$ cat config.mk
export PLATFORM = asap7
export DESIGN_NAME = shift_reg_arbiter
export DESIGN_NICKNAME = d
export VERILOG_FILES = /design/src/rtl/shift_reg_arbiter.sv
export SDC_FILE = /design/constraint.sdc
export NUM_CORES = 1
export LEC_CHECK = 0
export ABC_AREA = 1
export BUFFER_PORTS_ARGS = -buffer_cell BUFx4_ASAP7_75t_R
export CAP_MARGIN = 20
export CORE_MARGIN = 0.5
export CORE_UTILIZATION = 40
export CORNER = TC
export CTS_CLUSTER_DIAMETER = 5
export DETAILED_ROUTE_END_ITERATION = 12
export PLACE_DENSITY = 0.7
export SLEW_MARGIN = 0
export SYNTH_ARGS = -nofsm -noshare
export SYNTH_HDL_FRONTEND = slang
export SYNTH_SLANG_ARGS = --single-unit
$ cat constraint.sdc
# times in ps, capacitances in fF
create_clock -name clk_i -period 650 [get_ports clk_i]
set_clock_uncertainty 20 [all_clocks]
set_input_delay 65 -clock clk_i [delete_from_list [all_inputs] [get_ports clk_i]]
set_output_delay 65 -clock clk_i [all_outputs]
set_load 1 [all_outputs]
$ cat src/rtl/shift_reg_arbiter.sv
// shift_reg_arbiter: round-robin sharing of one shift_reg delay line with an owner-tag pipe and flush sequencer
module shift_reg_arbiter #(
    parameter int Width  = 8,
    parameter int Size   = 3,
    parameter int NumReq = 2,
    localparam int IdW   = $clog2(NumReq),
    localparam int OccW  = $clog2(Size + 1)
) (
    input  logic                    clk_i,
    input  logic                    rst_ni,
    input  logic [NumReq-1:0]       req_valid_i,
    input  logic [NumReq*Width-1:0] req_data_i,
    output logic [NumReq-1:0]       req_ready_o,
    input  logic                    flush_i,
    output logic                    sr_we_o,
    output logic [Width-1:0]        sr_data_o,
    input  logic [Width-1:0]        sr_data_i,
    output logic                    out_valid_o,
    output logic [IdW-1:0]          out_id_o,
    output logic [Width-1:0]        out_data_o,
    output logic [OccW-1:0]         occ_o,
    output logic                    flush_done_o
);
    localparam logic [0:0] RUN   = 1'b0;
    localparam logic [0:0] FLUSH = 1'b1;
    logic [0:0]      state;
    logic [IdW-1:0]  rr_ptr, gnt_id;
    logic            gnt_found, transfer;
    logic [Size-1:0] tv_q, tv_n;
    logic [IdW-1:0]  tid_q [Size];
    logic [IdW-1:0]  tid_n [Size];
    logic [OccW-1:0] occ_n;
    // first valid requester at or after the round-robin pointer
    always_comb begin
        gnt_found = 1'b0;
        gnt_id    = '0;
        for (int k = 0; k < NumReq; k++)
            if (!gnt_found && req_valid_i[(int'(rr_ptr) + k) % NumReq]) begin
                gnt_found = 1'b1;
                gnt_id    = IdW'((int'(rr_ptr) + k) % NumReq);
            end
    end
    // outputs are gated by rst_ni so they read 0 while reset is held
    assign transfer     = rst_ni && state == RUN && !flush_i && gnt_found;
    assign req_ready_o  = transfer ? NumReq'(1) << gnt_id : '0;
    assign sr_we_o      = rst_ni && (state == FLUSH || transfer);
    assign sr_data_o    = transfer ? req_data_i[gnt_id*Width +: Width] : '0;
    assign out_data_o   = sr_data_i;
    assign out_id_o     = tid_q[Size-1];
    // tag pipe mirrors the delay line; bubbles carry valid=0, id=0
    always_comb begin
        tv_n  = tv_q;
        tid_n = tid_q;
        occ_n = '0;
        if (sr_we_o) begin
            tv_n[0]  = transfer;
            tid_n[0] = transfer ? gnt_id : '0;
            for (int k = 1; k < Size; k++) begin
                tv_n[k]  = tv_q[k-1];
                tid_n[k] = tid_q[k-1];
            end
        end
        for (int k = 0; k < Size; k++)
            occ_n = occ_n + OccW'(tv_n[k]);
    end
    // state, pointer, tag pipe and pulse registers
    always_ff @(posedge clk_i or negedge rst_ni) begin
        if (!rst_ni) begin
            state        <= RUN;
            rr_ptr       <= '0;
            tv_q         <= '0;
            tid_q        <= '{default: '0};
            occ_o        <= '0;
            out_valid_o  <= 1'b0;
            flush_done_o <= 1'b0;
        end else begin
            tv_q         <= tv_n;
            tid_q        <= tid_n;
            occ_o        <= occ_n;
            out_valid_o  <= sr_we_o && tv_n[Size-1];
            flush_done_o <= 1'b0;
            if (transfer)
                rr_ptr <= gnt_id == IdW'(NumReq - 1) ? '0 : gnt_id + 1'b1;
            if (state == RUN && flush_i) begin
                if (occ_o == '0) flush_done_o <= 1'b1;
                else             state        <= FLUSH;
            end else if (state == FLUSH && occ_n == '0) begin
                state        <= RUN;
                flush_done_o <= 1'b1;
            end
        end
    end
endmodule

# Word-level counts from Yosys, hierarchy flattened
# Index checks and enable logic that the tools add are counted.
# word_totals
regBits,12
output_inout_bits,24
elab_cells,55
# op_classes
magnitude_cmp,2
n_eq_ne,1
mux,20
bitwise,2
add_sub_neg,4
shift,2
reduce_logical,15
# op_table
cell,n
1-bit 2-to-1 mux,17
16-bit by 5-bit indexed part select with 8-bit output,1
1-bit logical AND,8
8-bit 2-to-1 mux,1
2-bit zero test,2
2-bit by 3-bit less-than comparator with 1-bit output (second input constant),1
3-bit 2-to-1 mux,1
1-bit adder (second input constant),2
1-bit by 1-bit adder with 2-bit output,1
2-bit by 1-bit adder with 2-bit output,1
1-bit zero test,2
1-bit by 2-bit less-than comparator with 1-bit output (second input constant),1
2-bit 2-to-1 mux,1
2-bit != test (second input constant),1
2-bit AND reduction,1
2-bit nonzero test,1
1-bit by 1-bit left shift with 2-bit output (first input constant),1
1-bit AND (first input constant),1
1-bit logical OR,1
1-bit inverter,1

# Logic depth before layout (Yosys ltp)
# Gate-level depths: netlist of the first run.
# logic_depth
depth_word,17
ltp_mapped,8
ltp_nobuf,7

# Worst setup path after synthesis of the first run
# Ideal clock, no wire load.
# synth_path
kind,input -> output
startpoint,input req_valid_i[1]
endpoint,output sr_data_o[2]
stages,6
t_arrival_ps,201.3
n_path_buf,2
t_required_ps,565.0
path_slack_ps,363.7
path_cell_list,INVx1 -> AO21x1 -> BUFx2 -> BUFx2 -> NAND2x1 -> OA211x2
# synth_between
elab_chain_len,8
word_cells_on_any_way,14
cone_classes,shift: 1; mux: 10; reduce/logical: 3
# synth_lines
item,line,rtl
from (decl),11,"input logic [NumReq-1:0] req_valid_i,"
1-bit 2-to-1 mux (implied by the code) (2 in series),38,if (!gnt_found && req_valid_i[(int'(rr_ptr) + k) % NumReq]) begin
1-bit 2-to-1 mux,38,
1-bit zero test,38,
1-bit logical AND,38,
1-bit 2-to-1 mux,38,
16-bit by 5-bit indexed part select with 8-bit output / 1-bit logical AND (equally long branches),"47, 44",
8-bit 2-to-1 mux (*),47,assign sr_data_o = transfer ? req_data_i[gnt_id*Width +: Width] : '0;
to (decl),16,"output logic [Width-1:0] sr_data_o,"
# Mark *: on every way between the ends. The rest lies on a longest branch, timed or not. The select of a mux whose other input is x is not followed.

# Final worst setup path of the first run
# layout_path
startpoint,register state
endpoint,output sr_data_o[3]
# layout_between
elab_chain_len,5
# layout_lines
item,line,rtl
from (decl),26,logic [0:0] state;
from (signal assigned),69,state <= RUN;
from (signal assigned),86,else state <= FLUSH;
from (signal assigned),88,state <= RUN;
1-bit inverter,44,assign transfer = rst_ni && state == RUN && !flush_i && gnt_found;
1-bit logical AND (3 in series),44,
8-bit 2-to-1 mux,47,
# Every way passes these cells.

==> results of run 1 <==
power by group through the flow:
stage,clock network (mW),registers [mW],logic (mW)
after floorplan,0,0.0390,0.0490
after global placement,0,0.0421,0.0592
after detailed placement,0,0.0422,0.0598
after CTS,0.0173,0.0416,0.0600
after global routing,0.0179,0.0420,0.0630
final,0.0169,0.0415,0.0593
per-layer routing:
layer / vias to the layer above / global-route usage [%] / routed length, microns
M7: - / 0 / 0
M6: 0 / 0 / 0
M5: 0 / 3.33 / 18
M4: 44 / 3.64 / 17
M3: 51 / 12.6 / 103
M2: 434 / 13.4 / 63
M1: 355 / - / -
synth_stat cells:
cell | n | area share [%]
INVx1 | 26 | 9.7
DFFASRHQNx1 | 12 | 39
NAND2x1 | 12 | 8.9
BUFx2 | 10 | 6.2
NOR2x1 | 8 | 5.9
OA211x2 | 8 | 7.9
OAI21x1 | 7 | 6.9
AO21x1 | 6 | 4.5
NAND2x2 | 2 | 2.5
AND3x1 | 1 | 0.74
AOI21x1 | 1 | 0.99
BUFx6f | 1 | 1.2
FAx1 | 1 | 1.7
INVx3 | 1 | 0.62
NAND3x2 | 1 | 2.5
OR3x1 | 1 | 0.74
TIEHIx1 | 1 | 0.37
stage by stage:
step	total power, mW	utilization [%]
2_1_floorplan	0.0880	-
3_3_place_gp	0.101	59.0
3_5_place_dp	0.102	59.0
4_1_cts	0.119	60.4
5_1_grt	0.123	60.4
6_report	0.118	60.4
sequential cells by signal (all words and copies together), names as in the netlist:
| signal | count |
|---|---|
| tid_q | 2 |
| flush_done_o | 1 |
| occ_o | 2 |
| tv_q | 3 |
| out_valid_o | 1 |
| rr_ptr | 1 |
| out_id_o | 1 |
| state | 1 |
worst max-delay path, delay by kind of cell, from the launching register on:
kind                   cells  cell delay [ps]
AO/OA/AOI/OAI              1               44
buffers and inverters      2               53
flip-flops                 1               97
AND/OR/NAND/NOR            3               72
path summary, 6_finish.rpt:
| check | from | to | depth (start not counted) |
|---|---|---|---|
| max | state$_DFFE_PN0P_ | sr_data_o[3] | 6 |
| min | rst_ni | out_valid_o$_DFF_PN0_ | 1 |
| max reg2reg | state$_DFFE_PN0P_ | occ_o[0]$_DFF_PN0_ | 6 |
| min reg2reg | tv_q[2]$_DFF_PN0_ | tv_q[2]$_DFF_PN0_ | 1 |
| max in group asynchronous | rst_ni | occ_o[1]$_DFF_PN0_ | 1 |
| min in group clk_i | tv_q[2]$_DFF_PN0_ | tv_q[2]$_DFF_PN0_ | 1 |
cell families (layout without fill, tap and decap cells):
| group | count (synthesis) | count (layout) | share of synthesized area (%) |
|---|---|---|---|
| compound gates | 22 | 22 | 20.3 |
| other cells | 1 | 12 | 0.371 |
| fa+ha+maj | 1 | 1 | 1.73 |
| flops | 12 | 12 | 38.6 |
| buf+inv | 38 | 67 | 17.7 |
| simple gates | 25 | 25 | 21.3 |
layout make-up:
| class | count | share of cell area, % |
|---|---|---|
| Multi-Input combinational cell | 48 | 30.8 |
| Timing Repair Buffer | 36 | 22.2 |
| Clock buffer | 4 | 2.38 |
| Tie cell | 12 | 3.17 |
| Tap cell | 38 | 6.69 |
| Inverter | 27 | 7.31 |
| Sequential cell | 12 | 27.5 |
==> impl_metrics.toml, run 1 <==
[worst_setup_path]
endpoint_kind = "output port"
crit_chain = "NAND2x1, NOR2x1, NAND2x1, INVx1, OA211x2, BUFx4"
worst-setup-path-type = "register to output port"
rrSetupSlack_ps = 331
crit_path_top_delay_cell = "DFFASRHQNx1"
crit_required_ps = 565
crit_fanout = 8
crit_top_cell = "NAND2x1"
start_kind = "register"
cp_slowest_stage_delay_ps = 97
crit_arrival_ps = 308

[die]
row_count = 19
initial_core_util_pct = 43.0
design.die.area_sq_um = 41.3
coreArea_sq_um = 27.4
die_h_microns = 6.43
ioPinCount = 53
die_x_microns = 6.43

[sta]
period_share_pct = 60.4
hold_viol_final = 0
finalCriticalPeriod_ps = 393
maxSlewViolCount = 0
rsz0062_at_grt = "false"
max_freq_ghz = 2.55
tightestPinTransition_ps = 143
finalSetupTns_ps = 0
setup_violations = 0
relSlewSlack_pct = 55.3
hold_ws_ps = 3.79
fin_ws_ps = 257

[clock_tree]
cts_resized = 0
clock_sinks = 12
path_clk_slew_ps = 23
cts-root-buf = "BUFx2"
insertion_delay_ps = 41
h-tree-depth = 1
cts_inserted_buffers = 3
clk_path_buf_depth = 2
cts_setup_buffers = 0
cts_tree = "done"
hold_buffers = 0

[min_path]
hold_path_class = "input pin to async pin"

[final_layout]
final_cell_area_sq_um = 16.6
area_growth_pct = 40.6
nets = 170
final-seq-area_sq_um = 4.55
multi_input_area_sq_um = 5.10
drive_gt1_share_pct = 37.4
final_common_cell = "BUFx4"
antennaDiodeCount = 0
stdcell_count = 177
fill_cells = 169
layout_common_cells = "BUFx4, INVx1, NAND2x1, DFFASRHQNx1, TIEHIx1"

[yosys]
synth_area_sq_um = 11.8
syn_area_per_cell_sq_um = 0.119
yosysWarnings = 1
synth_seq_cells = 12
ys_types = 17
syn_inst = 99
synth-seq-area-share_pct = 38.6

[detailed_routing]
drt-initial-drc-count = 10
dr.pass1.iters = 3
post-route-drc-count = 0
ant_nets = 0
vias = 884
routed_wl_microns = 202
via_per_inst = 4.99
wl_per_cell_microns = 1.14

[global_routing]
grt_max_degree = 19
gr-total-overflow = 0
grt_pass1_wl_microns = 361
grt_usage_pct = 6.65
grt_pass1_vias = 934

[pwr]
netSwitchingFraction_pct = 39.4
power.density_mw_per_mm2 = 7100
vdd_ir_drop_max_uv = 4080
power_frac_seq_pct = 35.2
power_frac_comb_pct = 50.4
p_int_mw = 0.0713
p_clk_share_pct = 14.4
power.leakage_nw = 12.8
net-switching-power_mw = 0.0463

[placement]
placed_area_sq_um = 16.2
dpl_worst_slack_ps = 303
port_buffers = 36
dp.cells = 173
hpwl_microns = 174
gp_congestion = 0.470

[status]
outcome = "completed"

[run]
drv_cap = 0
(Power assumes the default switching activity.)
==> inputs of run 2 (changes only) <==
==> constraint.sdc (replaced) <==
# times in ps, capacitances in fF
create_clock -name clk_i -period 400 [get_ports clk_i]
set_clock_uncertainty 20 [all_clocks]
set_input_delay 40 -clock clk_i [delete_from_list [all_inputs] [get_ports clk_i]]
set_output_delay 40 -clock clk_i [all_outputs]
set_load 1 [all_outputs]
==> run 2 against run 1 <==
Effect of this change: total power is 63% higher; critical path type unchanged; final cell count is 1.1% higher; combinational power rose by 63%; setup slack worse by 220 ps; sequential share of layout area fell by 0.24 points; global-route usage down 0.11 points; final area is 0.88% higher.
==> impl_metrics.toml, run 2 (synthesis results as in run 1) <==
[min_path]
hold_path_class = "input pin to register"

[sta]
relSlewSlack_pct = 55.5
maxSlewViolCount = 0
hold_viol_final = 0
max_freq_ghz = 2.75
setup_violations = 0
finalCriticalPeriod_ps = 364
finalSetupTns_ps = 0
rsz0062_at_grt = "false"
period_share_pct = 91.0
fin_ws_ps = 35.8
tightestPinTransition_ps = 142

[worst_setup_path]
worst-setup-path-type = "register to output port"
cp_top_family = "flip-flops"
rrSetupSlack_ps = 80
crit_chain = "NAND2x1, NOR2x1, NAND2x1, INVx1, OA211x2, BUFx4"
endpoint_kind = "output port"
critPathBufInv = 2
start_kind = "register"
crit_top_cell = "NAND2x1"
crit_required_ps = 340
crit_path_top_delay_cell = "DFFASRHQNx1"
crit_arrival_ps = 304
cp_slowest_stage_delay_ps = 97
crit_fanout = 8

[detailed_routing]
drt-initial-drc-count = 7
ant_nets = 0
post-route-drc-count = 0
wl_per_cell_microns = 1.13
dr.pass1.iters = 2
via_per_inst = 5.09
routed_wl_microns = 203
vias = 911

[pwr]
p_int_mw = 0.116
power_frac_comb_pct = 50.5
power.leakage_nw = 12.9
netSwitchingFraction_pct = 39.4
net-switching-power_mw = 0.0755
power_frac_seq_pct = 35.2
p_clk_share_pct = 14.3
vdd_ir_drop_max_uv = 6040
report.power.total_mw = 0.192
power.density_mw_per_mm2 = 11500

[clock_tree]
path_clk_slew_ps = 23
cts-root-buf = "BUFx2"
clock_sinks = 12
h-tree-depth = 1
clk_path_buf_depth = 2
insertion_delay_ps = 41
cts_inserted_buffers = 3
cts_tree = "done"

[placement]
gp_congestion = 0.470
port_buffers = 36
placed_area_sq_um = 16.2
hpwl_microns = 168
dpl_worst_slack_ps = 77.7

[die]
ioPinCount = 53
initial_core_util_pct = 43.0
row_count = 19
design.die.area_sq_um = 41.3
die_x_microns = 6.43
coreArea_sq_um = 27.4
die_h_microns = 6.43

[final_layout]
utilization_pct = 60.9
regMostFlops = "tv_q"
nets = 172
drive_gt1_share_pct = 38.3
area_growth_pct = 41.8
largestRegisters = "tv_q (3), occ_o (2), tid_q (2)"
final_cell_area_sq_um = 16.7
final_common_cell = "BUFx4"
fill_cells = 162
largest_register_ffs = 3
layout_common_cells = "BUFx4, INVx1, NAND2x1, DFFASRHQNx1, TIEHIx1"
antennaDiodeCount = 0

[global_routing]
grt_max_degree = 19
grt_pass1_vias = 899
grt_usage_pct = 6.53
grt_pass1_wl_microns = 355
gr-total-overflow = 0

[run]
drv_cap = 0

[status]
outcome = "completed"
run 2: cell types whose count changed in the layout (fill, tap and decap cells not counted), sizes merged:
cell	delta
BUF	+2
run 2: worst paths after layout:
kind / startpoint / end / cells past startpoint
worst max register to register: state$_DFFE_PN0P_ / occ_o[0]$_DFF_PN0_ / 6
worst min-delay path: flush_i / flush_done_o$_DFF_PN0_ / 4
worst max-delay path: state$_DFFE_PN0P_ / sr_data_o[3] / 6
min in group asynchronous: rst_ni / tid_q[1]$_DFFE_PN0P_ / 3
max in group asynchronous: rst_ni / tv_q[0]$_DFF_PN0_ / 3
worst min register to register: tv_q[2]$_DFF_PN0_ / tv_q[2]$_DFF_PN0_ / 1
run 2: tightest hold or removal path, stage by stage:
cell	delay [ps]
BUFx4	23
NAND2x1	12
OR3x1	17
OAI21x1	7
run 2: layout make-up:
type / count / area (sq um) / area share [%]
clock buffers: 4 / 0.394 / 2.36
well taps: 38 / 1.11 / 6.63
repair buffers: 38 / 3.82 / 22.9
tie cells: 12 / 0.525 / 3.14
flip-flops and latches: 12 / 4.55 / 27.2
multi-input cells: 48 / 5.10 / 30.5
inverters: 27 / 1.21 / 7.24
run 2: layer usage:
layer	share of wire (%)	global-route usage (%)	wire (microns)	up-vias
M1	-	-	-	359
M2	31	12.4	62	445
M3	50	12.8	102	61
M4	8.4	3.54	17	46
M5	9.9	3.43	20	0
M6	0	0	0	0
M7	0	0	0	-
run 2: power groups by stage:
stage	Sequential (mW)	Clock [mW]	Combinational, mW
2_1_floorplan	0.0633	0	0.0797
3_3_place_gp	0.0683	0	0.0965
3_5_place_dp	0.0687	0	0.0968
4_1_cts	0.0675	0.0280	0.0981
5_1_grt	0.0682	0.0291	0.103
6_report	0.0674	0.0274	0.0968
run 2: timing repair:
action	in CTS	in global routing
hold buffers	2	0
gates resized for setup	0	0
hold endpoints to repair	12	0
setup buffers	0	0
run 2: metrics by stage:
| stage | std cells | hold WS, ps |
|---|---|---|
| after CTS | 179 | 22.3 |
| after global routing | 179 | 24.1 |
| after detailed placement | 173 | 28.9 |
| after floorplan | 110 | -1.16 |
| final | 179 | 23.0 |
| after global placement | 173 | 28.6 |
==> inputs of run 3 (changes only) <==
--- a/config.mk
+++ b/config.mk
@@ -9,11 +9,11 @@
 export BUFFER_PORTS_ARGS = -buffer_cell BUFx4_ASAP7_75t_R
 export CAP_MARGIN = 20
 export CORE_MARGIN = 0.5
-export CORE_UTILIZATION = 40
+export CORE_UTILIZATION = 45
 export CORNER = TC
 export CTS_CLUSTER_DIAMETER = 5
 export DETAILED_ROUTE_END_ITERATION = 12
-export PLACE_DENSITY = 0.7
+export PLACE_DENSITY = 0.78
 export SLEW_MARGIN = 0
 export SYNTH_ARGS = -nofsm -noshare
 export SYNTH_HDL_FRONTEND = slang
==> run 3 against run 2 <==
Effect of this change: sequential power is 1% higher; hold slack worse by 0.059 ps; setup slack lost 5.0 ps; count of clock-buffer cells in the layout stayed put; combinational power is essentially flat; clock power increased by 1%; register-to-register slack about the same; non-clock buffer count did not move; critical path type unchanged; critical endpoint is now sr_data_o[7]; largest cell class unchanged.
==> impl_metrics.toml, run 3 (synthesis results as in run 1) <==
[pwr]
report.power.total_mw = 0.193
p_int_mw = 0.116
power.leakage_nw = 12.9
power_frac_comb_pct = 50.2
power.density_mw_per_mm2 = 11600
net-switching-power_mw = 0.0771
vdd_ir_drop_max_uv = 4100
p_clk_share_pct = 14.4
power_frac_seq_pct = 35.4
netSwitchingFraction_pct = 39.9

[placement]
hpwl_microns = 174
gp_congestion = 0.516
port_buffers = 36

[sta]
hold_viol_final = 0
maxSlewViolCount = 0
finalCriticalPeriod_ps = 369
hold_ws_ps = 23.0
setup_violations = 0
max_freq_ghz = 2.71
tightestPinTransition_ps = 143
relSlewSlack_pct = 55.5
period_share_pct = 92.3
rsz0062_at_grt = "false"
finalSetupTns_ps = 0

[die]
initial_core_util_pct = 47.8
coreArea_sq_um = 24.7
die_x_microns = 6.12
design.die.area_sq_um = 37.4
ioPinCount = 53
die_h_microns = 6.12
row_count = 18

[detailed_routing]
drt-initial-drc-count = 26
post-route-drc-count = 0
vias = 911
wl_per_cell_microns = 1.15
routed_wl_microns = 203
via_per_inst = 5.15
ant_nets = 0
dr.pass1.iters = 2

[clock_tree]
cts_setup_buffers = 0
h-tree-depth = 1
clock_sinks = 12
cts-root-buf = "BUFx2"
insertion_delay_ps = 41
cts_inserted_buffers = 3
cts_tree = "done"
path_clk_slew_ps = 22
clk_path_buf_depth = 2

[status]
outcome = "completed"

[global_routing]
grt_max_degree = 19
gr-total-overflow = 0
grt_pass1_vias = 864
grt_usage_pct = 7.27
grt_pass1_wl_microns = 337

[final_layout]
drive_gt1_share_pct = 38.3
final_common_cell = "BUFx4"
largest_register_ffs = 3
nets = 172
antennaDiodeCount = 0
fill_cells = 135
largestRegisters = "tv_q (3), occ_o (2), tid_q (2)"
layout_common_cells = "BUFx4, INVx1, NAND2x1, DFFASRHQNx1, TIEHIx1"
area_growth_pct = 41.3
regMostFlops = "tv_q"
utilization_pct = 67.5

[worst_setup_path]
cp_slowest_stage_delay_ps = 97
timing.rr.start = "state$_DFFE_PN0P_"
rr_worst_depth = 6
crit_path_top_delay_cell = "DFFASRHQNx1"
reg2reg_to = "occ_o[0]$_DFF_PN0_"
rrSetupSlack_ps = 80
crit_top_cell = "NAND2x1"
crit_required_ps = 340
worst-setup-path-type = "register to output port"
crit_chain = "NAND2x1, NOR2x1, NAND2x1, INVx1, OA211x2, BUFx4"
crit_arrival_ps = 309
crit_fanout = 8
endpoint_kind = "output port"
start_kind = "register"
critPathLaunch = "state$_DFFE_PN0P_"

[run]
drv_cap = 0

[min_path]
hold_path_class = "input pin to async pin"
run 3: power groups by stage:
stage | registers [mW] | clock network (mW) | logic, mW
global placement | 0.0688 | 0 | 0.0962
floorplan | 0.0633 | 0 | 0.0797
finish | 0.0684 | 0.0278 | 0.0971
detailed placement | 0.0692 | 0 | 0.0970
global route | 0.0691 | 0.0292 | 0.102
CTS | 0.0681 | 0.0282 | 0.0975
run 3: worst max path at each step:
stage | slack [ps] | cells past startpoint | to
floorplan | 121 | 7 | occ_o[0]$_DFF_PN0_
global placement | 83 | 6 | sr_data_o[1]
detailed placement | 78 | 6 | sr_data_o[7]
CTS | 29 | 6 | sr_data_o[7]
global route | 15 | 6 | sr_data_o[2]
finish | 31 | 6 | sr_data_o[7]
run 3: repair_timing:
item,in CTS,in global routing
hold endpoints to repair,12,0
hold buffers,2,0
resized for setup,0,0
run 3: cell type report:
type | count | area, sq um | area share, %
repair buffers | 38 | 3.82 | 22.9
flip-flops and latches | 12 | 4.55 | 27.3
well taps | 36 | 1.05 | 6.30
tie cells | 12 | 0.525 | 3.15
inverters | 27 | 1.21 | 7.27
clock buffers | 4 | 0.394 | 2.36
multi-input cells | 48 | 5.10 | 30.6
run 3: metal layers:
layer  wire length, microns  vias to the layer above  global-route usage [%]
M1                        -                      359                       -
M2                       65                      441                    15.5
M3                       92                       66                    13.3
M4                       20                       45                    3.79
M5                       24                        0                    3.78
M6                        0                        0                       0
M7                        0                        -                       0
run 3: through the flow:
step	std cells	setup slack (ps)	instance area, sq um
2_1_floorplan	110	121	12.3
6_report	177	30.8	16.7
3_3_place_gp	171	82.7	16.1
4_1_cts	177	29.3	16.7
5_1_grt	177	15.4	16.7
3_5_place_dp	171	78.4	16.1
run 3: critical path, delay by kind of cell (launching register included):
kind                   cells  cell delay (ps)
flip-flops                 1               97
buffers and inverters      2               53
AND/OR/NAND/NOR            3               72
AO/OA/AOI/OAI              1               44
